[src/rtl/regfile_pkg.sv]
// Shared types and default sizing for the integer register file write-back path.
package regfile_pkg;

  localparam int unsigned REG_WIDTH_DEF = 32;
  localparam int unsigned NUM_REGS_DEF  = 32;
  localparam int unsigned ADDR_W_DEF    = $clog2(NUM_REGS_DEF);

  typedef logic [ADDR_W_DEF-1:0] reg_addr_t;

  // Bit positions of the ALU/LSU requesters in the arbiter request/grant vectors.
  typedef enum logic {
    WB_SRC_ALU = 1'b0,
    WB_SRC_LSU = 1'b1
  } wb_src_e;

endpackage

[src/rtl/regfile_writeback_if.sv]
// Write-back bundle: ALU/LSU results, issue/hazard-check port and register file write port.
// Optional forwarding outputs are present when WB_BYPASS_EN is defined.
interface regfile_writeback_if #(
  parameter int unsigned REG_WIDTH = regfile_pkg::REG_WIDTH_DEF,
  parameter int unsigned NUM_REGS  = regfile_pkg::NUM_REGS_DEF
);
  localparam int unsigned ADDR_W = $clog2(NUM_REGS);

  logic                 alu_valid;
  logic                 alu_ready;
  logic [ADDR_W-1:0]    alu_rd;
  logic [REG_WIDTH-1:0] alu_data;
  logic                 lsu_valid;
  logic                 lsu_ready;
  logic [ADDR_W-1:0]    lsu_rd;
  logic [REG_WIDTH-1:0] lsu_data;
  logic                 issue_valid;
  logic                 issue_ready;
  logic [ADDR_W-1:0]    issue_rd;
  logic [ADDR_W-1:0]    chk_rs1;
  logic [ADDR_W-1:0]    chk_rs2;
  logic                 chk_rs1_busy;
  logic                 chk_rs2_busy;
  logic                 wrEn;
  logic [ADDR_W-1:0]    wrAddr;
  logic [REG_WIDTH-1:0] wrData;
  logic                 sb_err;
`ifdef WB_BYPASS_EN
  logic                 byp_rs1_hit;
  logic                 byp_rs2_hit;
  logic [REG_WIDTH-1:0] byp_data;

  modport master (
    output alu_valid, alu_rd, alu_data, lsu_valid, lsu_rd, lsu_data,
           issue_valid, issue_rd, chk_rs1, chk_rs2,
    input  alu_ready, lsu_ready, issue_ready, chk_rs1_busy, chk_rs2_busy,
           wrEn, wrAddr, wrData, sb_err, byp_rs1_hit, byp_rs2_hit, byp_data
  );
  modport slave (
    input  alu_valid, alu_rd, alu_data, lsu_valid, lsu_rd, lsu_data,
           issue_valid, issue_rd, chk_rs1, chk_rs2,
    output alu_ready, lsu_ready, issue_ready, chk_rs1_busy, chk_rs2_busy,
           wrEn, wrAddr, wrData, sb_err, byp_rs1_hit, byp_rs2_hit, byp_data
  );
`else
  modport master (
    output alu_valid, alu_rd, alu_data, lsu_valid, lsu_rd, lsu_data,
           issue_valid, issue_rd, chk_rs1, chk_rs2,
    input  alu_ready, lsu_ready, issue_ready, chk_rs1_busy, chk_rs2_busy,
           wrEn, wrAddr, wrData, sb_err
  );
  modport slave (
    input  alu_valid, alu_rd, alu_data, lsu_valid, lsu_rd, lsu_data,
           issue_valid, issue_rd, chk_rs1, chk_rs2,
    output alu_ready, lsu_ready, issue_ready, chk_rs1_busy, chk_rs2_busy,
           wrEn, wrAddr, wrData, sb_err
  );
`endif

endinterface

[src/rtl/wb_rr_arbiter.sv]
// Two-requester round-robin arbiter (bit 0 = ALU, bit 1 = LSU); the pointer only
// moves when both sides request, handing priority to the loser.
module wb_rr_arbiter
  import regfile_pkg::*;
(
  input  logic       clk,
  input  logic       rst,
  input  logic [1:0] req,
  output logic [1:0] gnt
);

  wb_src_e ptr_q, ptr_d;

  always_comb begin
    // NOTE: every output gets a default before the case so no path leaves it unassigned (no latch).
    gnt   = 2'b00;
    ptr_d = ptr_q;
    unique case (req)
      2'b01:   gnt = 2'b01;
      2'b10:   gnt = 2'b10;
      2'b11: begin
        if (ptr_q == WB_SRC_LSU) begin
          gnt   = 2'b10;
          ptr_d = WB_SRC_ALU;
        end else begin
          gnt   = 2'b01;
          ptr_d = WB_SRC_LSU;
        end
      end
      default: ;
    endcase
  end

  // NOTE: state flops use non-blocking assignments so every flop samples pre-edge values.
  always_ff @(posedge clk or posedge rst) begin
    if (rst) ptr_q <= WB_SRC_LSU;
    else     ptr_q <= ptr_d;
  end

endmodule

[src/rtl/regfile_writeback.sv]
// Register file write-side front end: ALU/LSU arbitration, registered write port and
// per-register pending-write scoreboard. Define WB_BYPASS_EN for early commit plus forwarding.
module regfile_writeback
  import regfile_pkg::*;
#(
  parameter int unsigned REG_WIDTH = REG_WIDTH_DEF,
  parameter int unsigned NUM_REGS  = NUM_REGS_DEF,
  parameter int unsigned PEND_W    = 2
)(
  input logic clk,
  input logic rst,
  regfile_writeback_if.slave wb
);

  localparam int unsigned ADDR_W = $clog2(NUM_REGS);
  localparam logic [PEND_W-1:0] PEND_MAX = '1;

  logic [1:0]           gnt;
  logic                 xfer;
  logic [ADDR_W-1:0]    xfer_rd;
  logic [REG_WIDTH-1:0] xfer_data;

  logic                 wr_en_q, wr_en_d;
  logic [ADDR_W-1:0]    wr_addr_q, wr_addr_d;
  logic [REG_WIDTH-1:0] wr_data_q, wr_data_d;
  logic                 sb_err_q, sb_err_d;
  logic [PEND_W-1:0]    pend_q [NUM_REGS];
  logic [PEND_W-1:0]    pend_d [NUM_REGS];

  logic                 issue_fire;
  logic                 commit_vld;
  logic [ADDR_W-1:0]    commit_rd;
  logic [NUM_REGS-1:0]  inc_vec, dec_vec;

  wb_rr_arbiter u_arb (
    .clk (clk),
    .rst (rst),
    .req ({wb.lsu_valid, wb.alu_valid}),
    .gnt (gnt)
  );

  assign wb.alu_ready = gnt[0];
  assign wb.lsu_ready = gnt[1];

  // A grant is only ever given to a valid requester, so any grant is a transfer.
  always_comb begin
    xfer      = |gnt;
    xfer_rd   = gnt[1] ? wb.lsu_rd   : wb.alu_rd;
    xfer_data = gnt[1] ? wb.lsu_data : wb.alu_data;
    wr_en_d   = xfer && (xfer_rd != '0);
    wr_addr_d = wr_en_d ? xfer_rd   : wr_addr_q;
    wr_data_d = wr_en_d ? xfer_data : wr_data_q;
  end

  assign wb.issue_ready = (wb.issue_rd == '0) || (pend_q[wb.issue_rd] != PEND_MAX);
  assign issue_fire     = wb.issue_valid && wb.issue_ready && (wb.issue_rd != '0);

`ifdef WB_BYPASS_EN
  assign commit_vld     = wr_en_d;
  assign commit_rd      = xfer_rd;
  assign wb.byp_rs1_hit = wr_en_q && (wr_addr_q == wb.chk_rs1) && (wb.chk_rs1 != '0);
  assign wb.byp_rs2_hit = wr_en_q && (wr_addr_q == wb.chk_rs2) && (wb.chk_rs2 != '0);
  assign wb.byp_data    = wr_data_q;
`else
  assign commit_vld = wr_en_q;
  assign commit_rd  = wr_addr_q;
`endif

  always_comb begin
    inc_vec = '0;
    dec_vec = '0;
    if (issue_fire) inc_vec[wb.issue_rd] = 1'b1;
    if (commit_vld) dec_vec[commit_rd]   = 1'b1;
  end

  // Simultaneous issue and commit to one register cancel out.
  always_comb begin
    pend_d   = pend_q;
    sb_err_d = sb_err_q;
    for (int r = 0; r < NUM_REGS; r++) begin
      unique case ({inc_vec[r], dec_vec[r]})
        2'b10: pend_d[r] = pend_q[r] + PEND_W'(1);
        2'b01: begin
          if (pend_q[r] != '0) pend_d[r] = pend_q[r] - PEND_W'(1);
          else                 sb_err_d  = 1'b1;
        end
        default: ;
      endcase
    end
  end

  assign wb.chk_rs1_busy = (wb.chk_rs1 != '0) && (pend_q[wb.chk_rs1] != '0);
  assign wb.chk_rs2_busy = (wb.chk_rs2 != '0) && (pend_q[wb.chk_rs2] != '0);

  assign wb.wrEn   = wr_en_q;
  assign wb.wrAddr = wr_addr_q;
  assign wb.wrData = wr_data_q;
  assign wb.sb_err = sb_err_q;

  always_ff @(posedge clk or posedge rst) begin
    if (rst) begin
      wr_en_q   <= 1'b0;
      wr_addr_q <= '0;
      wr_data_q <= '0;
      sb_err_q  <= 1'b0;
      // NOTE: this small counter array must clear on reset (hazard state), unlike a data RAM.
      for (int r = 0; r < NUM_REGS; r++) pend_q[r] <= '0;
    end else begin
      wr_en_q   <= wr_en_d;
      wr_addr_q <= wr_addr_d;
      wr_data_q <= wr_data_d;
      sb_err_q  <= sb_err_d;
      pend_q    <= pend_d;
    end
  end

endmodule

[src/flat_wrapper.sv]
// flat-port wrapper written by rule: the top's interface ports become plain ports
module regfile_writeback_flat import regfile_pkg::*;
#(
  parameter int unsigned REG_WIDTH = REG_WIDTH_DEF,
  parameter int unsigned NUM_REGS  = NUM_REGS_DEF,
  parameter int unsigned PEND_W    = 2
)
  (clk, rst, wb_alu_valid, wb_alu_rd, wb_alu_data, wb_lsu_valid, wb_lsu_rd, wb_lsu_data, wb_issue_valid, wb_issue_rd, wb_chk_rs1, wb_chk_rs2, wb_alu_ready, wb_lsu_ready, wb_issue_ready, wb_chk_rs1_busy, wb_chk_rs2_busy, wb_wrEn, wb_wrAddr, wb_wrData, wb_sb_err);
  regfile_writeback_if #(.REG_WIDTH(REG_WIDTH), .NUM_REGS(NUM_REGS)) wb_i ();
  input logic clk;
  input logic rst;
  input wire logic [$bits(wb_i.alu_valid)-1:0] wb_alu_valid;
  input wire logic [$bits(wb_i.alu_rd)-1:0] wb_alu_rd;
  input wire logic [$bits(wb_i.alu_data)-1:0] wb_alu_data;
  input wire logic [$bits(wb_i.lsu_valid)-1:0] wb_lsu_valid;
  input wire logic [$bits(wb_i.lsu_rd)-1:0] wb_lsu_rd;
  input wire logic [$bits(wb_i.lsu_data)-1:0] wb_lsu_data;
  input wire logic [$bits(wb_i.issue_valid)-1:0] wb_issue_valid;
  input wire logic [$bits(wb_i.issue_rd)-1:0] wb_issue_rd;
  input wire logic [$bits(wb_i.chk_rs1)-1:0] wb_chk_rs1;
  input wire logic [$bits(wb_i.chk_rs2)-1:0] wb_chk_rs2;
  output wire logic [$bits(wb_i.alu_ready)-1:0] wb_alu_ready;
  output wire logic [$bits(wb_i.lsu_ready)-1:0] wb_lsu_ready;
  output wire logic [$bits(wb_i.issue_ready)-1:0] wb_issue_ready;
  output wire logic [$bits(wb_i.chk_rs1_busy)-1:0] wb_chk_rs1_busy;
  output wire logic [$bits(wb_i.chk_rs2_busy)-1:0] wb_chk_rs2_busy;
  output wire logic [$bits(wb_i.wrEn)-1:0] wb_wrEn;
  output wire logic [$bits(wb_i.wrAddr)-1:0] wb_wrAddr;
  output wire logic [$bits(wb_i.wrData)-1:0] wb_wrData;
  output wire logic [$bits(wb_i.sb_err)-1:0] wb_sb_err;
  assign wb_i.alu_valid = wb_alu_valid;
  assign wb_i.alu_rd = wb_alu_rd;
  assign wb_i.alu_data = wb_alu_data;
  assign wb_i.lsu_valid = wb_lsu_valid;
  assign wb_i.lsu_rd = wb_lsu_rd;
  assign wb_i.lsu_data = wb_lsu_data;
  assign wb_i.issue_valid = wb_issue_valid;
  assign wb_i.issue_rd = wb_issue_rd;
  assign wb_i.chk_rs1 = wb_chk_rs1;
  assign wb_i.chk_rs2 = wb_chk_rs2;
  assign wb_alu_ready = wb_i.alu_ready;
  assign wb_lsu_ready = wb_i.lsu_ready;
  assign wb_issue_ready = wb_i.issue_ready;
  assign wb_chk_rs1_busy = wb_i.chk_rs1_busy;
  assign wb_chk_rs2_busy = wb_i.chk_rs2_busy;
  assign wb_wrEn = wb_i.wrEn;
  assign wb_wrAddr = wb_i.wrAddr;
  assign wb_wrData = wb_i.wrData;
  assign wb_sb_err = wb_i.sb_err;
  regfile_writeback #(.REG_WIDTH(REG_WIDTH), .NUM_REGS(NUM_REGS), .PEND_W(PEND_W)) u_core (.clk(clk), .rst(rst), .wb(wb_i));
endmodule
[config.mk]
export PLATFORM = asap7
export DESIGN_NAME = regfile_writeback_flat
export DESIGN_NICKNAME = d
export VERILOG_FILES = /design/src/rtl/regfile_pkg.sv /design/src/rtl/regfile_writeback_if.sv /design/src/rtl/wb_rr_arbiter.sv /design/src/rtl/regfile_writeback.sv /design/src/flat_wrapper.sv
export SDC_FILE = /design/constraint.sdc
export NUM_CORES = 1
export LEC_CHECK = 0
export CORE_MARGIN = 2.5
export CORE_UTILIZATION = 45
export CORNER = BC
export DETAILED_ROUTE_END_ITERATION = 12
export DONT_BUFFER_PORTS = 1
export PLACE_DENSITY_LB_ADDON = 0.12
export REMOVE_ABC_BUFFERS = 1
export SLEW_MARGIN = 20
export SYNTH_ARGS = -nofsm -noshare
export SYNTH_HDL_FRONTEND = slang
export SYNTH_SLANG_ARGS = --single-unit
[constraint.sdc]
# times in ps, capacitances in fF
create_clock -name clk -period 407 [get_ports clk]
set_clock_uncertainty 15 [all_clocks]
set_input_delay 81.4 -clock clk [delete_from_list [all_inputs] [get_ports clk]]
set_output_delay 81.4 -clock clk [all_outputs]
set_load 0.5 [all_outputs]
Yosys cells after proc, flatten, opt, wreduce, memory -nomap -nowiden
Index checks and enable logic that the tools add are counted.
{"block": "totals", "register_bits": 104, "input_bits": 94, "output_inout_bits": 44, "elab_cells": 471}
{"block": "classes", "add_sub_neg": 64, "order_cmp": 7, "n_eq_ne": 100, "muxes": 148, "bitwise_logic": 3, "reduce_logical": 112}
{"op": "nonzero test 2 bit", "n": 66}
{"op": "case mux 2 bit (2 select lines)", "n": 32}
{"op": "2-to-1 mux 32 bit", "n": 3}
{"op": "2-to-1 mux 2 bit", "n": 39}
{"op": "equality test 2 bit, second input constant", "n": 34}
{"op": "2-to-1 mux 1 bit", "n": 67}
{"op": "equality test 2 x 1 -> 1 bit, second input constant", "n": 33}
{"op": "adder 2 x 1 -> 2 bit, second input constant", "n": 32}
{"op": "inequality test 2 x 1 -> 1 bit, second input constant", "n": 32}
{"op": "AND reduction 2 bit", "n": 32}
{"op": "subtractor 2 x 1 -> 2 bit, second input constant", "n": 32}
{"op": "binary-select mux 2 bit (select 5 bit)", "n": 3}
{"op": "nonzero test 5 bit", "n": 4}
{"op": "greater-or-equal comparator 6 bit, second input constant", "n": 3}
{"op": "inverter 5 -> 6 bit", "n": 3}
{"op": "less-than comparator 5 x 6 -> 1 bit, second input constant", "n": 2}
{"op": "demux 1 bit (select 5 bit)", "n": 2}
{"op": "greater-or-equal comparator 5 x 1 -> 1 bit, second input constant", "n": 2}
{"op": "logical AND 1 bit", "n": 7}
{"op": "case mux 2 bit (3 select lines)", "n": 1}
{"op": "logical NOT 5 bit", "n": 1}
{"op": "2-to-1 mux 5 bit", "n": 1}
{"op": "inequality test 2 bit, second input constant", "n": 1}
{"op": "OR reduction 2 bit", "n": 1}
{"op": "logical OR 1 bit", "n": 1}

Longest topological paths before layout
Gate-level depths: netlist of the first run.
{"block": "logic_depth", "word_depth": 73, "mapped_depth": 14, "depth_no_buf": 11}

Modules after synthesis
A second synthesis of the first run with hierarchy kept.
{"block": "hier_totals", "cells_unflattened": 996, "hier_area_um2": 120.256}
{"mod": "regfile_writeback", "n_inst": 1, "cells_each": 988, "area_per_inst_um2": 119.206, "seq_area_each_um2": 39.045}
{"mod": "wb_rr_arbiter", "n_inst": 1, "cells_each": 8, "area_per_inst_um2": 1.050, "seq_area_each_um2": 0.379}

Least setup slack after synthesis of the first run
No wires, ideal clock.
{"block": "synth_timing", "path_kind": "in2reg", "startpoint": "input port wb_issue_rd[0]", "endpoint": "register u_core.sb_err_q, in the netlist u_core.wb.sb_err", "setup_ps": 6.3, "t_arrival_ps": 358.5, "required_ps": 385.7, "slack_ps": 27.2, "path_stages": 12, "n_path_buf": 2, "path_cell_list": "BUFx3 -> INVx1 -> AND4x1 -> OA211x2 -> OR4x1 -> OR4x1 -> AND2x4 -> BUFx6f -> OA211x2 -> OR5x1 -> OR4x1 -> OR5x1"}
{"block": "synth_between", "elab_chain_cells": 73, "word_cells_on_any_way": 111, "cone_classes": "order compare (2); eq/ne (33); mux (69); bitwise (1); reduce/logical (6)"}
{"element": "start, declared", "line": "flat_wrapper.sv:19", "source": "input wire logic [$bits(wb_i.issue_rd)-1:0] wb_issue_rd;"}
{"element": "inverter 5 -> 6 bit (not written as such)", "line": "regfile_writeback.sv:55", "source": "assign wb.issue_ready = (wb.issue_rd == '0) || (pend_q[wb.issue_rd] != PEND_MAX);"}
{"element": "binary-select mux 2 bit (select 5 bit)", "line": "regfile_writeback.sv:55"}
{"element": "2-to-1 mux 2 bit (not written as such) (2 in a row)", "line": "regfile_writeback.sv:55"}
{"element": "inequality test 2 bit", "line": "regfile_writeback.sv:55"}
{"element": "logical OR 1 bit", "line": "regfile_writeback.sv:55"}
{"element": "logical AND 1 bit (2 in a row)", "line": "regfile_writeback.sv:56", "source": "assign issue_fire = wb.issue_valid && wb.issue_ready && (wb.issue_rd != '0);"}
{"element": "2-to-1 mux 32 bit *", "line": "regfile_writeback.sv:72", "source": "if (issue_fire) inc_vec[wb.issue_rd] = 1'b1;"}
{"element": "equality test 2 x 1 -> 1 bit", "line": "regfile_writeback.sv:81", "source": "unique case ({inc_vec[r], dec_vec[r]})"}
{"element": "[56 not listed]"}
{"element": "2-to-1 mux 1 bit", "line": "regfile_writeback.sv:81"}
{"element": "2-to-1 mux 1 bit", "line": "regfile_writeback.sv:84", "source": "if (pend_q[r] != '0) pend_d[r] = pend_q[r] - PEND_W'(1);"}
{"element": "2-to-1 mux 1 bit", "line": "regfile_writeback.sv:81"}
{"element": "2-to-1 mux 1 bit", "line": "regfile_writeback.sv:84"}
{"element": "2-to-1 mux 1 bit", "line": "regfile_writeback.sv:81"}
{"element": "2-to-1 mux 1 bit", "line": "regfile_writeback.sv:84"}
{"element": "2-to-1 mux 1 bit *", "line": "regfile_writeback.sv:81"}
{"element": "net u_core.sb_err_d", "line": "regfile_writeback.sv:26", "source": "logic sb_err_q, sb_err_d;"}
{"element": "end signal, assigned", "line": "regfile_writeback.sv:112", "source": "sb_err_q <= sb_err_d;"}
{"element": "end, declared", "line": "regfile_writeback.sv:26"}
The timed path passes the listed nets; every way through them passes the cells marked *. The select of a mux whose other input is x is not followed.
A chain may end at the register's enable or synchronous reset.

Worst setup path after layout of the first run
{"block": "layout_timing", "startpoint": "input port wb_issue_rd[1]", "endpoint": "output port wb_issue_ready"}
{"block": "layout_between", "elab_chain_cells": 6, "word_cells_on_any_way": 7, "cone_classes": "eq/ne (1); mux (3); bitwise (1); reduce/logical (2)"}
{"element": "inverter 5 -> 6 bit (not written as such)", "line": "regfile_writeback.sv:55"}
{"element": "binary-select mux 2 bit (select 5 bit)", "line": "regfile_writeback.sv:55"}
{"element": "2-to-1 mux 2 bit (not written as such) (2 in a row)", "line": "regfile_writeback.sv:55"}
{"element": "inequality test 2 bit", "line": "regfile_writeback.sv:55"}
{"element": "logical OR 1 bit *", "line": "regfile_writeback.sv:55"}
{"element": "end, declared", "line": "flat_wrapper.sv:24", "source": "output wire logic [$bits(wb_i.issue_ready)-1:0] wb_issue_ready;"}
Mark *: on every way between the ends. The rest lies on a longest branch, timed or not. The select of a mux whose other input is x is not followed.

==> impl_results.html, run 1 <==
<table>
<tr><th>Metric</th><th>Value</th></tr>
<tr><th colspan="2">Routing</th></tr>
<tr><td>WL final</td><td>3.23 mm</td></tr>
<tr><td>Residual antenna-violating net count after detailed routing</td><td>0</td></tr>
<tr><td>Vias</td><td>9,220</td></tr>
<tr><td>Number of iterations in the first detailed-routing pass</td><td>4</td></tr>
<tr><td>Post-detailed-route via-to-cell ratio</td><td>7.66</td></tr>
<tr><td>Wire length per cell after detailed routing</td><td>2.69 um</td></tr>
<tr><td>1st-iter DRT viols</td><td>206</td></tr>
<tr><td>Number of remaining DRC errors</td><td>0</td></tr>
<tr><th colspan="2">Global routing</th></tr>
<tr><td>GRT Total Usage</td><td>8.30%</td></tr>
<tr><td>GR Overflow Total</td><td>0</td></tr>
<tr><td>Global-route wire length before repair</td><td>4.77 mm</td></tr>
<tr><td>Maximum number of pins on one net before global-route repair</td><td>64</td></tr>
<tr><td>Vias in the first global route</td><td>8,163</td></tr>
<tr><th colspan="2">Die</th></tr>
<tr><td>Width of the chip</td><td>21.3 um</td></tr>
<tr><td>Initial standard-cell utilization of the core</td><td>46.3%</td></tr>
<tr><td>DIE AREA</td><td>455 um^2</td></tr>
<tr><td>I/O Pins</td><td>138</td></tr>
<tr><td>Vertical extent of the die</td><td>21.3 um</td></tr>
<tr><td>Site Rows</td><td>59</td></tr>
<tr><td>Core area</td><td>259 um^2</td></tr>
<tr><th colspan="2">Synth</th></tr>
<tr><td>Xor and xnor fraction of the mapped netlist area</td><td>3.47%</td></tr>
<tr><td>Main combinational cell family by area after synthesis</td><td>simple AND/OR/NAND/NOR gates</td></tr>
<tr><td>Area fraction in compound gates after synthesis</td><td>26.4%</td></tr>
<tr><td>Count of yosys warnings during synthesis</td><td>1</td></tr>
<tr><td>Cell variety after synth</td><td>32</td></tr>
<tr><td>Number of cells produced by synthesis</td><td>998</td></tr>
<tr><td>Share of the synthesized area in the top cell type</td><td>32.9%</td></tr>
<tr><td>Summed instance area of the synthesized netlist</td><td>120 um^2</td></tr>
<tr><td>Most frequent cells after synthesis</td><td>AO21x1 (119), INVx1 (119), DFFASRHQNx1 (104), AND2x2 (80), AND3x1 (71)</td></tr>
<tr><td>Biggest area consumer among synthesized cells</td><td>DFFASRHQNx1</td></tr>
<tr><td>FFs w/ async S/R, synth</td><td>100%</td></tr>
<tr><td>Share of the yosys chip area belonging to registers</td><td>32.9%</td></tr>
<tr><td>Largest cells by area after synthesis</td><td>DFFASRHQNx1 (33%), AO21x1 (8.7%), AND2x2 (5.8%)</td></tr>
<tr><td>Main flop type after synthesis</td><td>DFFASRHQNx1</td></tr>
<tr><td>Share of synthesized cell area in full adder, half adder and majority cells</td><td>0%</td></tr>
<tr><td>Number of register bits inferred by synthesis</td><td>104</td></tr>
<tr><td>Post-synthesis average cell area</td><td>0.120 um^2</td></tr>
<tr><td>Synthesized-area fraction occupied by and/or/nand/nor cells</td><td>28.8%</td></tr>
<tr><th colspan="2">Placed design</th></tr>
<tr><td>Number of I/O port buffers</td><td>0</td></tr>
<tr><td>Dpl cells</td><td>1,187</td></tr>
<tr><td>Post-detail-place hpwl</td><td>2.59 mm</td></tr>
<tr><td>Setup slack after placement</td><td>8.02 ps</td></tr>
<tr><td>Gpl congestion</td><td>0.608</td></tr>
<tr><th colspan="2">Worst setup path</th></tr>
<tr><td>Launch point of the worst path</td><td>wb_issue_rd[1]</td></tr>
<tr><td>Critical path arrival</td><td>298 ps</td></tr>
<tr><td>Highest net fanout along the worst path</td><td>63</td></tr>
<tr><td>Source of the worst register-to-register timing path</td><td>u_core.pend_q[2]</td></tr>
<tr><td>Worst reg2reg setup slack</td><td>48 ps</td></tr>
<tr><td>Worst Setup Start Kind</td><td>input pin</td></tr>
<tr><td>Worst Path Class, Setup</td><td>in2out</td></tr>
<tr><td>Worst r2r dst</td><td>u_core.wb.sb_err</td></tr>
<tr><td>Endpoint of the most critical setup path</td><td>wb_issue_ready</td></tr>
<tr><td>Endpoint kind of the worst setup timing path</td><td>output port</td></tr>
<tr><td>Required time reported for the critical path endpoint</td><td>311 ps</td></tr>
<tr><td>Worst r2r path cells</td><td>11</td></tr>
<tr><th colspan="2">Cells and area</th></tr>
<tr><td>Layout-stage area growth over the synthesis result</td><td>6.39%</td></tr>
<tr><td>Share of the core filled with cells</td><td>49.3%</td></tr>
<tr><td>Ant. Diodes</td><td>0</td></tr>
<tr><td>Fraction of final layout cells with drive strength greater than 1</td><td>27.7%</td></tr>
<tr><td>Post-route non-filler standard cell count</td><td>1,203</td></tr>
<tr><td>Nets</td><td>1,174</td></tr>
<tr><td>Fillers</td><td>1,467</td></tr>
<tr><th colspan="2">Hold path</th></tr>
<tr><td>Class of the worst hold path</td><td>in2reg</td></tr>
<tr><th colspan="2">Status</th></tr>
<tr><td>Result of the run</td><td>finished, final reports clean</td></tr>
<tr><th colspan="2">STA</th></tr>
<tr><td>Max-Slew Margin vs Limit</td><td>61.4%</td></tr>
<tr><td>Ratio of final minimum period to clock period</td><td>96.9%</td></tr>
<tr><td>Count of final setup violators</td><td>0</td></tr>
<tr><td>Final Max Slew Viols</td><td>0</td></tr>
<tr><td>RSZ-0062 raised after global routing</td><td>false</td></tr>
<tr><td>Maximum clock rate</td><td>2530 MHz</td></tr>
<tr><td>Min Hold Slack</td><td>15.0 ps</td></tr>
<tr><td>Post-route setup slack</td><td>12.4 ps</td></tr>
<tr><td>Final hold violation count</td><td>0</td></tr>
<tr><td>Actual transition at the worst max-transition pin</td><td>124 ps</td></tr>
<tr><td>Clock period minus final worst setup slack</td><td>395 ps</td></tr>
<tr><th colspan="2">Job</th></tr>
<tr><td>Number of max-capacitance violations reported</td><td>0</td></tr>
<tr><th colspan="2">CTS</th></tr>
<tr><td>Count of hold buffers inserted by post-cts repair</td><td>0</td></tr>
<tr><td>Clk root buf</td><td>BUFx4</td></tr>
<tr><td>Resized Gates After CTS</td><td>0</td></tr>
<tr><td>Post-CTS repair timing setup buffer count</td><td>0</td></tr>
<tr><td>Clock Tree Buf Depth</td><td>2</td></tr>
<tr><td>Number of buffers created by CTS</td><td>9</td></tr>
<tr><td>Number of H-tree levels</td><td>3</td></tr>
<tr><td>Clock-pin slew on the worst setup and hold paths</td><td>26 ps</td></tr>
<tr><td>Clock Sinks</td><td>104</td></tr>
<tr><td>Clock tree from TritonCTS</td><td>done</td></tr>
<tr><td>Worst skew pair latency</td><td>55 ps</td></tr>
<tr><th colspan="2">Power</th></tr>
<tr><td>Peak supply drop</td><td>0.00337 V</td></tr>
<tr><td>Final total power</td><td>1.44 mW</td></tr>
<tr><td>P_leak</td><td>74.8 nW</td></tr>
<tr><td>Power per cell area</td><td>11,300 nW/um^2</td></tr>
</table>
[cells by family (layout without fill, tap and decap cells)]
logic type / after synthesis / count (layout)
and+or+nand+nor: 385 / 385
AOI/OAI and AO/OA: 304 / 304
buffers and inverters: 178 / 162
DFF: 104 / 104
xor gates and xnor gates: 26 / 26
other: 1 / 104
[layout make-up]
cell class | count | area [um^2] | share of cell area (%)
timing repair buffer | 27 | 2.48 | 1.94
tie | 104 | 4.55 | 3.56
tap | 118 | 3.44 | 2.69
sequential | 104 | 39.4 | 30.9
multi-input combinational | 715 | 70.5 | 55.2
inverter | 119 | 5.22 | 4.09
clock buffer | 10 | 0.991 | 0.777
clock inverter | 6 | 1.05 | 0.822
[cell usage in the layout, fill, tap and decap left out, types with 15 or more instances in the layout]
master         n
XNOR2x2       26
AOI21x1       15
NAND2x1       51
AND3x1        71
OAI21x1       50
NOR2x1        45
OR2x2         54
AND2x2        80
AND4x1        17
TIEHIx1      104
BUFx3         25
OA211x2       35
OA21x2        59
DFFASRHQNx1  104
OR3x1         48
AO21x1       119
INVx1        118
[per-layer routing]
metal	wire, um	share of wire (%)	track usage [%]
M2	1180	36	18.0
M3	1470	45	15.7
M4	503	16	5.30
M5	86	2.7	1.69
M6	0	0	0
M7	0	0	0
[worst max-delay path, stage by stage]
cell and delay (ps):
INVx1 23, BUFx3 18, NAND2x1 5, OA211x2 26, OR5x1 29, OR4x1 29, BUFx3 17, AND2x4 21
INVx1 15
[power breakdown]
part | switching, mW | internal [mW] | leakage [nW]
Combinational | 0.272 | 0.298 | 60.7
Sequential | 0.142 | 0.501 | 12.8
Clock | 0.152 | 0.0719 | 1.33
[metrics by stage]
stage,setup TNS (ps),instance area [um^2]
after CTS,0,128
after global placement,0,126
final,0,128
after floorplan,-4478,120
after global routing,0,128
after detailed placement,0,126
[flip-flops by register name, summed over array words and instances (netlist names)]
register	flops
u_core.wb.sb_err	1
u_core.wb.wrAddr	5
u_core.wb.wrData	32
u_core.wb.wrEn	1
u_core.pend_q	64
u_core.u_arb.ptr_q	1
[worst min path at each step]
stage                            from             endpoint  slack [ps]  cells past startpoint
floorplan           u_core.pend_q[27]    u_core.pend_q[27]          23                      1
global placement    u_core.pend_q[27]    u_core.pend_q[27]          25                      1
detailed placement  u_core.pend_q[27]    u_core.pend_q[27]          26                      1
CTS                      wb_lsu_rd[3]  u_core.wb.wrAddr[3]          14                      1
global route             wb_lsu_rd[3]  u_core.wb.wrAddr[3]          13                      1
finish                   wb_lsu_rd[3]  u_core.wb.wrAddr[3]          15                      1
(Power assumes the default switching activity.)
==> inputs of run 2 (changes only) <==
- BUFFER_PORTS_ARGS: not set -> -buffer_cell BUFx2_ASAP7_75t_R
- DONT_BUFFER_PORTS: 1 -> not set
==> run 2 against run 1 <==
Via count up 7.6%. Clock power hardly changed. Die area unchanged. Wire length grew 3.5%. Cell count up 13%. Maximum frequency is 1.8% higher. Register-to-register slack better by 12 ps. Non-clock buffer count is 153 higher. Sequential cell count unchanged. Hold slack improved by 11 ps. Combinational power rose by 15%. Critical endpoint unchanged.
==> impl_results.html, run 2 (same netlist as run 1, synthesis figures left out) <==
<table>
<tr><th>Metric</th><th>Value</th></tr>
<tr><th colspan="2">Global routing</th></tr>
<tr><td>Vias in the first global route</td><td>8,744 (+7.1%)</td></tr>
<tr><td>Global-route wire length before repair</td><td>4.96 mm (+4.1%)</td></tr>
<tr><td>GRT Total Usage</td><td>8.59% (+0.29 points)</td></tr>
<tr><td>Maximum number of pins on one net before global-route repair</td><td>46 (-28%)</td></tr>
<tr><td>GR Overflow Total</td><td>0 (unchanged)</td></tr>
<tr><th colspan="2">Placed design</th></tr>
<tr><td>Dpl cells</td><td>1,340 (+13%)</td></tr>
<tr><td>Number of I/O port buffers</td><td>137 (+137)</td></tr>
<tr><td>Setup slack after placement</td><td>7.57 ps (-0.453 ps)</td></tr>
<tr><td>Gpl congestion</td><td>0.614 (+0.90%)</td></tr>
<tr><td>Post-detail-place hpwl</td><td>2.73 mm (+5.1%)</td></tr>
<tr><th colspan="2">Die</th></tr>
<tr><td>Width of the chip</td><td>21.3 um (unchanged)</td></tr>
<tr><td>DIE AREA</td><td>455 um^2 (unchanged)</td></tr>
<tr><td>I/O Pins</td><td>138 (unchanged)</td></tr>
<tr><td>Site Rows</td><td>59 (unchanged)</td></tr>
<tr><td>Vertical extent of the die</td><td>21.3 um (unchanged)</td></tr>
<tr><td>Initial standard-cell utilization of the core</td><td>46.3% (unchanged)</td></tr>
<tr><td>Core area</td><td>259 um^2 (unchanged)</td></tr>
<tr><th colspan="2">Worst setup path</th></tr>
<tr><td>List of cells traversed by the critical path</td><td>BUFx2, BUFx6f, BUFx6f, NOR2x1, AO21x1, AO22x1, OR5x1, OA21x2, AND2x4, INVx1, BUFx2</td></tr>
<tr><td>CP peak stage delay</td><td>31 ps (+2 ps)</td></tr>
<tr><td>Required time reported for the critical path endpoint</td><td>311 ps (about the same)</td></tr>
<tr><td>Critical path arrival</td><td>291 ps (-7 ps)</td></tr>
<tr><td>Highest net fanout along the worst path</td><td>20 (-68%)</td></tr>
<tr><td>Critical Path Slowest Stage Cell</td><td>OR5x1</td></tr>
<tr><td>Worst Path Class, Setup</td><td>in2out</td></tr>
<tr><td>Endpoint kind of the worst setup timing path</td><td>output port</td></tr>
<tr><td>Worst Setup Start Kind</td><td>input pin</td></tr>
<tr><th colspan="2">Power</th></tr>
<tr><td>Clock Power Share</td><td>14.7% (-0.9 points)</td></tr>
<tr><td>Switching power as a share of total power</td><td>39.6% (+0.19 points)</td></tr>
<tr><td>Sequential share of power</td><td>42.4% (-2.3 points)</td></tr>
<tr><td>Peak supply drop</td><td>0.00469 V (+39%)</td></tr>
<tr><td>Cell internal pwr</td><td>0.920 mW (+5.6%)</td></tr>
<tr><td>Final total power</td><td>1.52 mW (+5.9%)</td></tr>
<tr><td>P_leak</td><td>82.8 nW (+11%)</td></tr>
<tr><td>Switching Power</td><td>0.602 mW (+6.5%)</td></tr>
<tr><td>Share of total power in combinational logic</td><td>42.9% (+3.2 points)</td></tr>
<tr><td>Power per cell area</td><td>10,900 nW/um^2 (-3.1%)</td></tr>
<tr><th colspan="2">CTS</th></tr>
<tr><td>Number of buffers created by CTS</td><td>9 (unchanged)</td></tr>
<tr><td>Clock tree from TritonCTS</td><td>done</td></tr>
<tr><td>Clock Tree Buf Depth</td><td>2 (unchanged)</td></tr>
<tr><td>Post-CTS repair timing setup buffer count</td><td>0 (unchanged)</td></tr>
<tr><td>Clk root buf</td><td>BUFx4</td></tr>
<tr><td>Resized Gates After CTS</td><td>0 (unchanged)</td></tr>
<tr><td>Number of H-tree levels</td><td>3 (unchanged)</td></tr>
<tr><td>Worst skew pair latency</td><td>53 ps (-2 ps)</td></tr>
<tr><td>Count of hold buffers inserted by post-cts repair</td><td>0 (unchanged)</td></tr>
<tr><td>Clock Sinks</td><td>104 (unchanged)</td></tr>
<tr><td>Clock-pin slew on the worst setup and hold paths</td><td>23 ps (-2 ps)</td></tr>
<tr><th colspan="2">STA</th></tr>
<tr><td>Ratio of final minimum period to clock period</td><td>95.3% (-1.7 points)</td></tr>
<tr><td>Max-Slew Margin vs Limit</td><td>51.3% (-10 points)</td></tr>
<tr><td>Final hold violation count</td><td>0 (unchanged)</td></tr>
<tr><td>Maximum clock rate</td><td>2580 MHz (+1.8%)</td></tr>
<tr><td>Actual transition at the worst max-transition pin</td><td>156 ps (+32.3 ps)</td></tr>
<tr><td>Final Max Slew Viols</td><td>0 (unchanged)</td></tr>
<tr><td>RSZ-0062 raised after global routing</td><td>false</td></tr>
<tr><td>Count of final setup violators</td><td>0 (unchanged)</td></tr>
<tr><td>Accumulated negative setup slack</td><td>0 ps (unchanged)</td></tr>
<tr><td>Post-route setup slack</td><td>19.3 ps (+6.83 ps)</td></tr>
<tr><td>Clock period minus final worst setup slack</td><td>388 ps (-6.83 ps)</td></tr>
<tr><th colspan="2">Cells and area</th></tr>
<tr><td>Ant. Diodes</td><td>0 (unchanged)</td></tr>
<tr><td>Fillers</td><td>1,550 (+5.7%)</td></tr>
<tr><td>Leading cell type in the layout, fill and taps excluded</td><td>BUFx2</td></tr>
<tr><td>Top reg by flops</td><td>u_core.pend_q</td></tr>
<tr><td>Nets</td><td>1,327 (+13%)</td></tr>
<tr><td>Top library cells by usage in the layout, fill and taps aside</td><td>BUFx2 (138), AO21x1 (119), INVx1 (118), DFFASRHQNx1 (104), TIEHIx1 (104)</td></tr>
<tr><td>Number of flip-flops under the largest register name</td><td>64 (unchanged)</td></tr>
<tr><td>Fraction of final layout cells with drive strength greater than 1</td><td>36.7% (+8.9 points)</td></tr>
<tr><td>Layout-stage area growth over the synthesis result</td><td>16.3%</td></tr>
<tr><td>Post-route non-filler standard cell count</td><td>1,356 (+13%)</td></tr>
<tr><td>Share of the core filled with cells</td><td>53.9% (+4.6 points)</td></tr>
<tr><th colspan="2">Hold path</th></tr>
<tr><td>Class of the worst hold path</td><td>reg2reg</td></tr>
<tr><th colspan="2">Routing</th></tr>
<tr><td>WL final</td><td>3.35 mm (+3.5%)</td></tr>
<tr><td>Number of iterations in the first detailed-routing pass</td><td>4 (unchanged)</td></tr>
<tr><td>Residual antenna-violating net count after detailed routing</td><td>0 (unchanged)</td></tr>
<tr><td>Post-detailed-route via-to-cell ratio</td><td>7.31 (-4.6%)</td></tr>
<tr><td>Number of remaining DRC errors</td><td>0 (unchanged)</td></tr>
<tr><td>Vias</td><td>9,918 (+7.6%)</td></tr>
<tr><td>1st-iter DRT viols</td><td>321 (+56%)</td></tr>
<tr><td>Wire length per cell after detailed routing</td><td>2.47 um (-8.2%)</td></tr>
<tr><th colspan="2">Status</th></tr>
<tr><td>Result of the run</td><td>finished, final reports clean</td></tr>
<tr><th colspan="2">Job</th></tr>
<tr><td>Number of max-capacitance violations reported</td><td>0 (unchanged)</td></tr>
</table>
==> run 2: changes by cell type in the layout (fill, tap and decap cells not counted), sizes merged <==
cell,previous run,this run
BUF,37,190
==> run 2: layer usage <==
metal	track usage [%]	share of wire, %	wire (um)	vias to the layer above
M1	-	-	-	3754
M3	16.6	46	1550	669
M2	18.7	36	1200	5411
M5	2.07	3.0	102	2
M4	4.72	15	498	82
M7	0	0	0	-
M6	0	0.060	2	0
==> run 2: critical path: cells and delay by family <==
family	cells	cell delay, ps
AOI/OAI and AO/OA	3	58
buffers and inverters	5	86
and+or+nand+nor	3	58
==> run 2: final cells by class <==
cell class / count / area [um^2] / share of cell area (%)
inverters: 119 / 5.22 / 3.74
clock inverters: 6 / 1.08 / 0.773
well taps: 118 / 3.44 / 2.46
clock buffers: 10 / 0.991 / 0.710
multi-input cells: 715 / 70.5 / 50.5
flip-flops and latches: 104 / 39.4 / 28.2
repair buffers: 180 / 14.4 / 10.3
tie cells: 104 / 4.55 / 3.26
==> run 2: path summary, 6_finish.rpt <==
kind	start	endpoint	slack [ps]	cells after the start
hold / removal	u_core.pend_q[35]	u_core.pend_q[35]	26	1
setup reg to reg	u_core.pend_q[6]	u_core.wb.sb_err	60	11
hold reg to reg	u_core.pend_q[35]	u_core.pend_q[35]	26	1
max in group asynchronous	rst	u_core.pend_q[34]	248	3
min in group asynchronous	rst	u_core.wb.wrData[9]	44	2
setup / recovery	wb_issue_rd[1]	wb_issue_ready	19	11
==> run 2: power by group through the flow <==
stage | clock (mW) | sequential (mW) | combinational [mW]
detailed placement | 0 | 0.655 | 0.654
global placement | 0 | 0.655 | 0.651
global route | 0.237 | 0.654 | 0.686
finish | 0.224 | 0.645 | 0.654
floorplan | 0 | 0.638 | 0.498
CTS | 0.227 | 0.645 | 0.656
==> run 2: stage by stage <==
stage               hold WS [ps]  cell area [um^2]
finish                      25.9               140
floorplan                   23.3               120
global route                26.2               140
CTS                         25.7               140
detailed placement          25.5               138
global placement            24.7               138
==> inputs of run 3 (changes only) <==
- CORE_ASPECT_RATIO: not set -> 0.6
==> run 3 against run 2 <==
Cell count down 2.0%. Clock-buffer cell count up 2. Setup slack worse by 9.0 ps. Critical endpoint unchanged.
==> impl_results.html, run 3 (same netlist as run 1, synthesis figures left out) <==
<table>
<tr><th>Metric</th><th>Value</th></tr>
<tr><th colspan="2">CTS</th></tr>
<tr><td>Clock Sinks</td><td>104 (unchanged)</td></tr>
<tr><td>Count of hold buffers inserted by post-cts repair</td><td>0 (unchanged)</td></tr>
<tr><td>Number of buffers created by CTS</td><td>9 (unchanged)</td></tr>
<tr><td>Clock-pin slew on the worst setup and hold paths</td><td>23 ps (about the same)</td></tr>
<tr><td>Number of H-tree levels</td><td>3 (unchanged)</td></tr>
<tr><td>Worst skew pair latency</td><td>55 ps (+2 ps)</td></tr>
<tr><td>Clock tree from TritonCTS</td><td>done</td></tr>
<tr><td>Clk root buf</td><td>BUFx4</td></tr>
<tr><td>Clock Tree Buf Depth</td><td>2 (unchanged)</td></tr>
<tr><td>Resized Gates After CTS</td><td>0 (unchanged)</td></tr>
<tr><td>Post-CTS repair timing setup buffer count</td><td>0 (unchanged)</td></tr>
<tr><th colspan="2">Global routing</th></tr>
<tr><td>GRT Total Usage</td><td>9.26% (+0.67 points)</td></tr>
<tr><td>GR Overflow Total</td><td>0 (unchanged)</td></tr>
<tr><td>Maximum number of pins on one net before global-route repair</td><td>36 (-22%)</td></tr>
<tr><td>Global-route wire length before repair</td><td>5.21 mm (+5.0%)</td></tr>
<tr><td>Vias in the first global route</td><td>8,858 (+1.3%)</td></tr>
<tr><th colspan="2">STA</th></tr>
<tr><td>Max-Slew Margin vs Limit</td><td>58.1% (+6.8 points)</td></tr>
<tr><td>Actual transition at the worst max-transition pin</td><td>134 ps (-21.8 ps)</td></tr>
<tr><td>Clock period minus final worst setup slack</td><td>397 ps (+8.98 ps)</td></tr>
<tr><td>Ratio of final minimum period to clock period</td><td>97.5% (+2.2 points)</td></tr>
<tr><td>Accumulated negative setup slack</td><td>0 ps (unchanged)</td></tr>
<tr><td>Maximum clock rate</td><td>2520 MHz (-2.3%)</td></tr>
<tr><td>Final hold violation count</td><td>0 (unchanged)</td></tr>
<tr><td>RSZ-0062 raised after global routing</td><td>false</td></tr>
<tr><td>Final Max Slew Viols</td><td>0 (unchanged)</td></tr>
<tr><td>Post-route setup slack</td><td>10.3 ps (-8.98 ps)</td></tr>
<tr><td>Count of final setup violators</td><td>0 (unchanged)</td></tr>
<tr><th colspan="2">Power</th></tr>
<tr><td>Clock Power Share</td><td>15.4% (+0.7 points)</td></tr>
<tr><td>Switching Power</td><td>0.597 mW (-0.91%)</td></tr>
<tr><td>Sequential share of power</td><td>41.7% (-0.7 points)</td></tr>
<tr><td>Switching power as a share of total power</td><td>38.8% (-0.80 points)</td></tr>
<tr><td>Peak supply drop</td><td>0.00358 V (-24%)</td></tr>
<tr><td>Share of total power in combinational logic</td><td>42.9% (about the same)</td></tr>
<tr><td>Power per cell area</td><td>11,100 nW/um^2 (+2.0%)</td></tr>
<tr><td>Cell internal pwr</td><td>0.943 mW (+2.5%)</td></tr>
<tr><td>P_leak</td><td>82.4 nW (-0.49%)</td></tr>
<tr><th colspan="2">Job</th></tr>
<tr><td>Number of max-capacitance violations reported</td><td>0 (unchanged)</td></tr>
<tr><th colspan="2">Placed design</th></tr>
<tr><td>Setup slack after placement</td><td>-1.05 ps (-8.62 ps)</td></tr>
<tr><td>Post-detail-place hpwl</td><td>2.94 mm (+7.7%)</td></tr>
<tr><td>Number of I/O port buffers</td><td>137 (unchanged)</td></tr>
<tr><td>Gpl congestion</td><td>0.649 (+5.7%)</td></tr>
<tr><th colspan="2">Routing</th></tr>
<tr><td>Vias</td><td>10,438 (+5.2%)</td></tr>
<tr><td>Post-detailed-route via-to-cell ratio</td><td>7.85 (+7.4%)</td></tr>
<tr><td>WL final</td><td>3.59 mm (+7.3%)</td></tr>
<tr><td>Wire length per cell after detailed routing</td><td>2.70 um (+9.4%)</td></tr>
<tr><td>Number of remaining DRC errors</td><td>0 (unchanged)</td></tr>
<tr><td>Residual antenna-violating net count after detailed routing</td><td>0 (unchanged)</td></tr>
<tr><td>1st-iter DRT viols</td><td>252 (-21%)</td></tr>
<tr><td>Number of iterations in the first detailed-routing pass</td><td>4 (unchanged)</td></tr>
<tr><th colspan="2">Die</th></tr>
<tr><td>Site Rows</td><td>46 (-22%)</td></tr>
<tr><td>Vertical extent of the die</td><td>17.6 um (-17%)</td></tr>
<tr><td>I/O Pins</td><td>138 (unchanged)</td></tr>
<tr><td>Width of the chip</td><td>26.1 um (+22%)</td></tr>
<tr><td>Core area</td><td>261 um^2 (+0.76%)</td></tr>
<tr><td>Initial standard-cell utilization of the core</td><td>46.0% (-0.35 points)</td></tr>
<tr><td>DIE AREA</td><td>460 um^2 (+1.2%)</td></tr>
<tr><th colspan="2">Cells and area</th></tr>
<tr><td>Top library cells by usage in the layout, fill and taps aside</td><td>BUFx2 (138), AO21x1 (119), INVx1 (118), DFFASRHQNx1 (104), TIEHIx1 (104)</td></tr>
<tr><td>Number of flip-flops under the largest register name</td><td>64 (unchanged)</td></tr>
<tr><td>Layout-stage area growth over the synthesis result</td><td>15.3%</td></tr>
<tr><td>Fraction of final layout cells with drive strength greater than 1</td><td>36.6% (-0.051 points)</td></tr>
<tr><td>Ant. Diodes</td><td>0 (unchanged)</td></tr>
<tr><td>Fillers</td><td>1,542 (-0.52%)</td></tr>
<tr><td>Top reg by flops</td><td>u_core.pend_q</td></tr>
<tr><td>Leading cell type in the layout, fill and taps excluded</td><td>BUFx2</td></tr>
<tr><td>Nets</td><td>1,326 (-0.075%)</td></tr>
<tr><th colspan="2">Hold path</th></tr>
<tr><td>Worst Min Path Start</td><td>u_core.pend_q[27]</td></tr>
<tr><td>Class of the worst hold path</td><td>reg2reg</td></tr>
<tr><th colspan="2">Worst setup path</th></tr>
<tr><td>Source of the worst register-to-register timing path</td><td>u_core.pend_q[2]</td></tr>
<tr><td>Critical path arrival</td><td>300 ps (+9 ps)</td></tr>
<tr><td>Launch point of the worst path</td><td>wb_issue_rd[1]</td></tr>
<tr><td>Worst Path Class, Setup</td><td>in2out</td></tr>
<tr><td>Highest net fanout along the worst path</td><td>23 (+15%)</td></tr>
<tr><td>Worst Setup Start Kind</td><td>input pin</td></tr>
<tr><td>Endpoint kind of the worst setup timing path</td><td>output port</td></tr>
<tr><td>Required time reported for the critical path endpoint</td><td>311 ps (about the same)</td></tr>
<tr><th colspan="2">Status</th></tr>
<tr><td>Result of the run</td><td>finished, final reports clean</td></tr>
</table>
[run 3: path summary, 6_finish.rpt]
check / end / slack (ps) / depth (start not counted)
max in group asynchronous: u_core.pend_q[0] / 271 / 3
worst min register to register: u_core.pend_q[27] / 26 / 1
worst min-delay path: u_core.pend_q[27] / 26 / 1
min in group asynchronous: u_core.wb.wrAddr[1] / 37 / 2
worst max-delay path: wb_issue_ready / 10 / 10
worst max register to register: u_core.wb.sb_err / 50 / 11
[run 3: layout make-up]
class	instances	area, um^2	share of cell area [%]
Clock inverter	4	0.612	0.442
Timing Repair Buffer	179	14.0	10.1
Tie cell	104	4.55	3.29
Tap cell	92	2.68	1.94
Sequential cell	104	39.4	28.5
Clock buffer	12	1.46	1.05
Inverter	119	5.22	3.77
Multi-Input combinational cell	715	70.5	50.9
[run 3: power by group through the flow]
stage | clock network (mW) | registers [mW] | logic, mW
6_report | 0.237 | 0.643 | 0.661
4_1_cts | 0.241 | 0.642 | 0.659
5_1_grt | 0.251 | 0.652 | 0.689
3_3_place_gp | 0 | 0.653 | 0.653
3_5_place_dp | 0 | 0.653 | 0.657
2_1_floorplan | 0 | 0.638 | 0.498
[run 3: metal layers]
metal | GRT usage (%) | wire length, um
M3 | 15.3 | 1460
M6 | 0 | 3
M4 | 4.68 | 538
M5 | 3.30 | 202
M7 | 0 | 0
M2 | 22.4 | 1380
[run 3: critical path: stages]
cell and delay (ps):
BUFx2 18, BUFx6f 22, NOR2x1 12, AO21x1 17
AO22x1 19, OR5x1 32, OR4x1 32, AND2x4 27
INVx1 12, BUFx2 15
[run 3: per-stage QoR]
stage / area (um^2) / util, % / hold WS, ps / cells / total power [mW]
floorplan: 120 / - / 23.3 / 1042 / 1.14
global placement: 136 / 52.3 / 24.7 / 1313 / 1.31
detailed placement: 136 / 52.3 / 25.8 / 1313 / 1.31
CTS: 138 / 53.1 / 24.3 / 1329 / 1.54
global route: 138 / 53.1 / 22.8 / 1329 / 1.59
finish: 138 / 53.1 / 26.3 / 1329 / 1.54
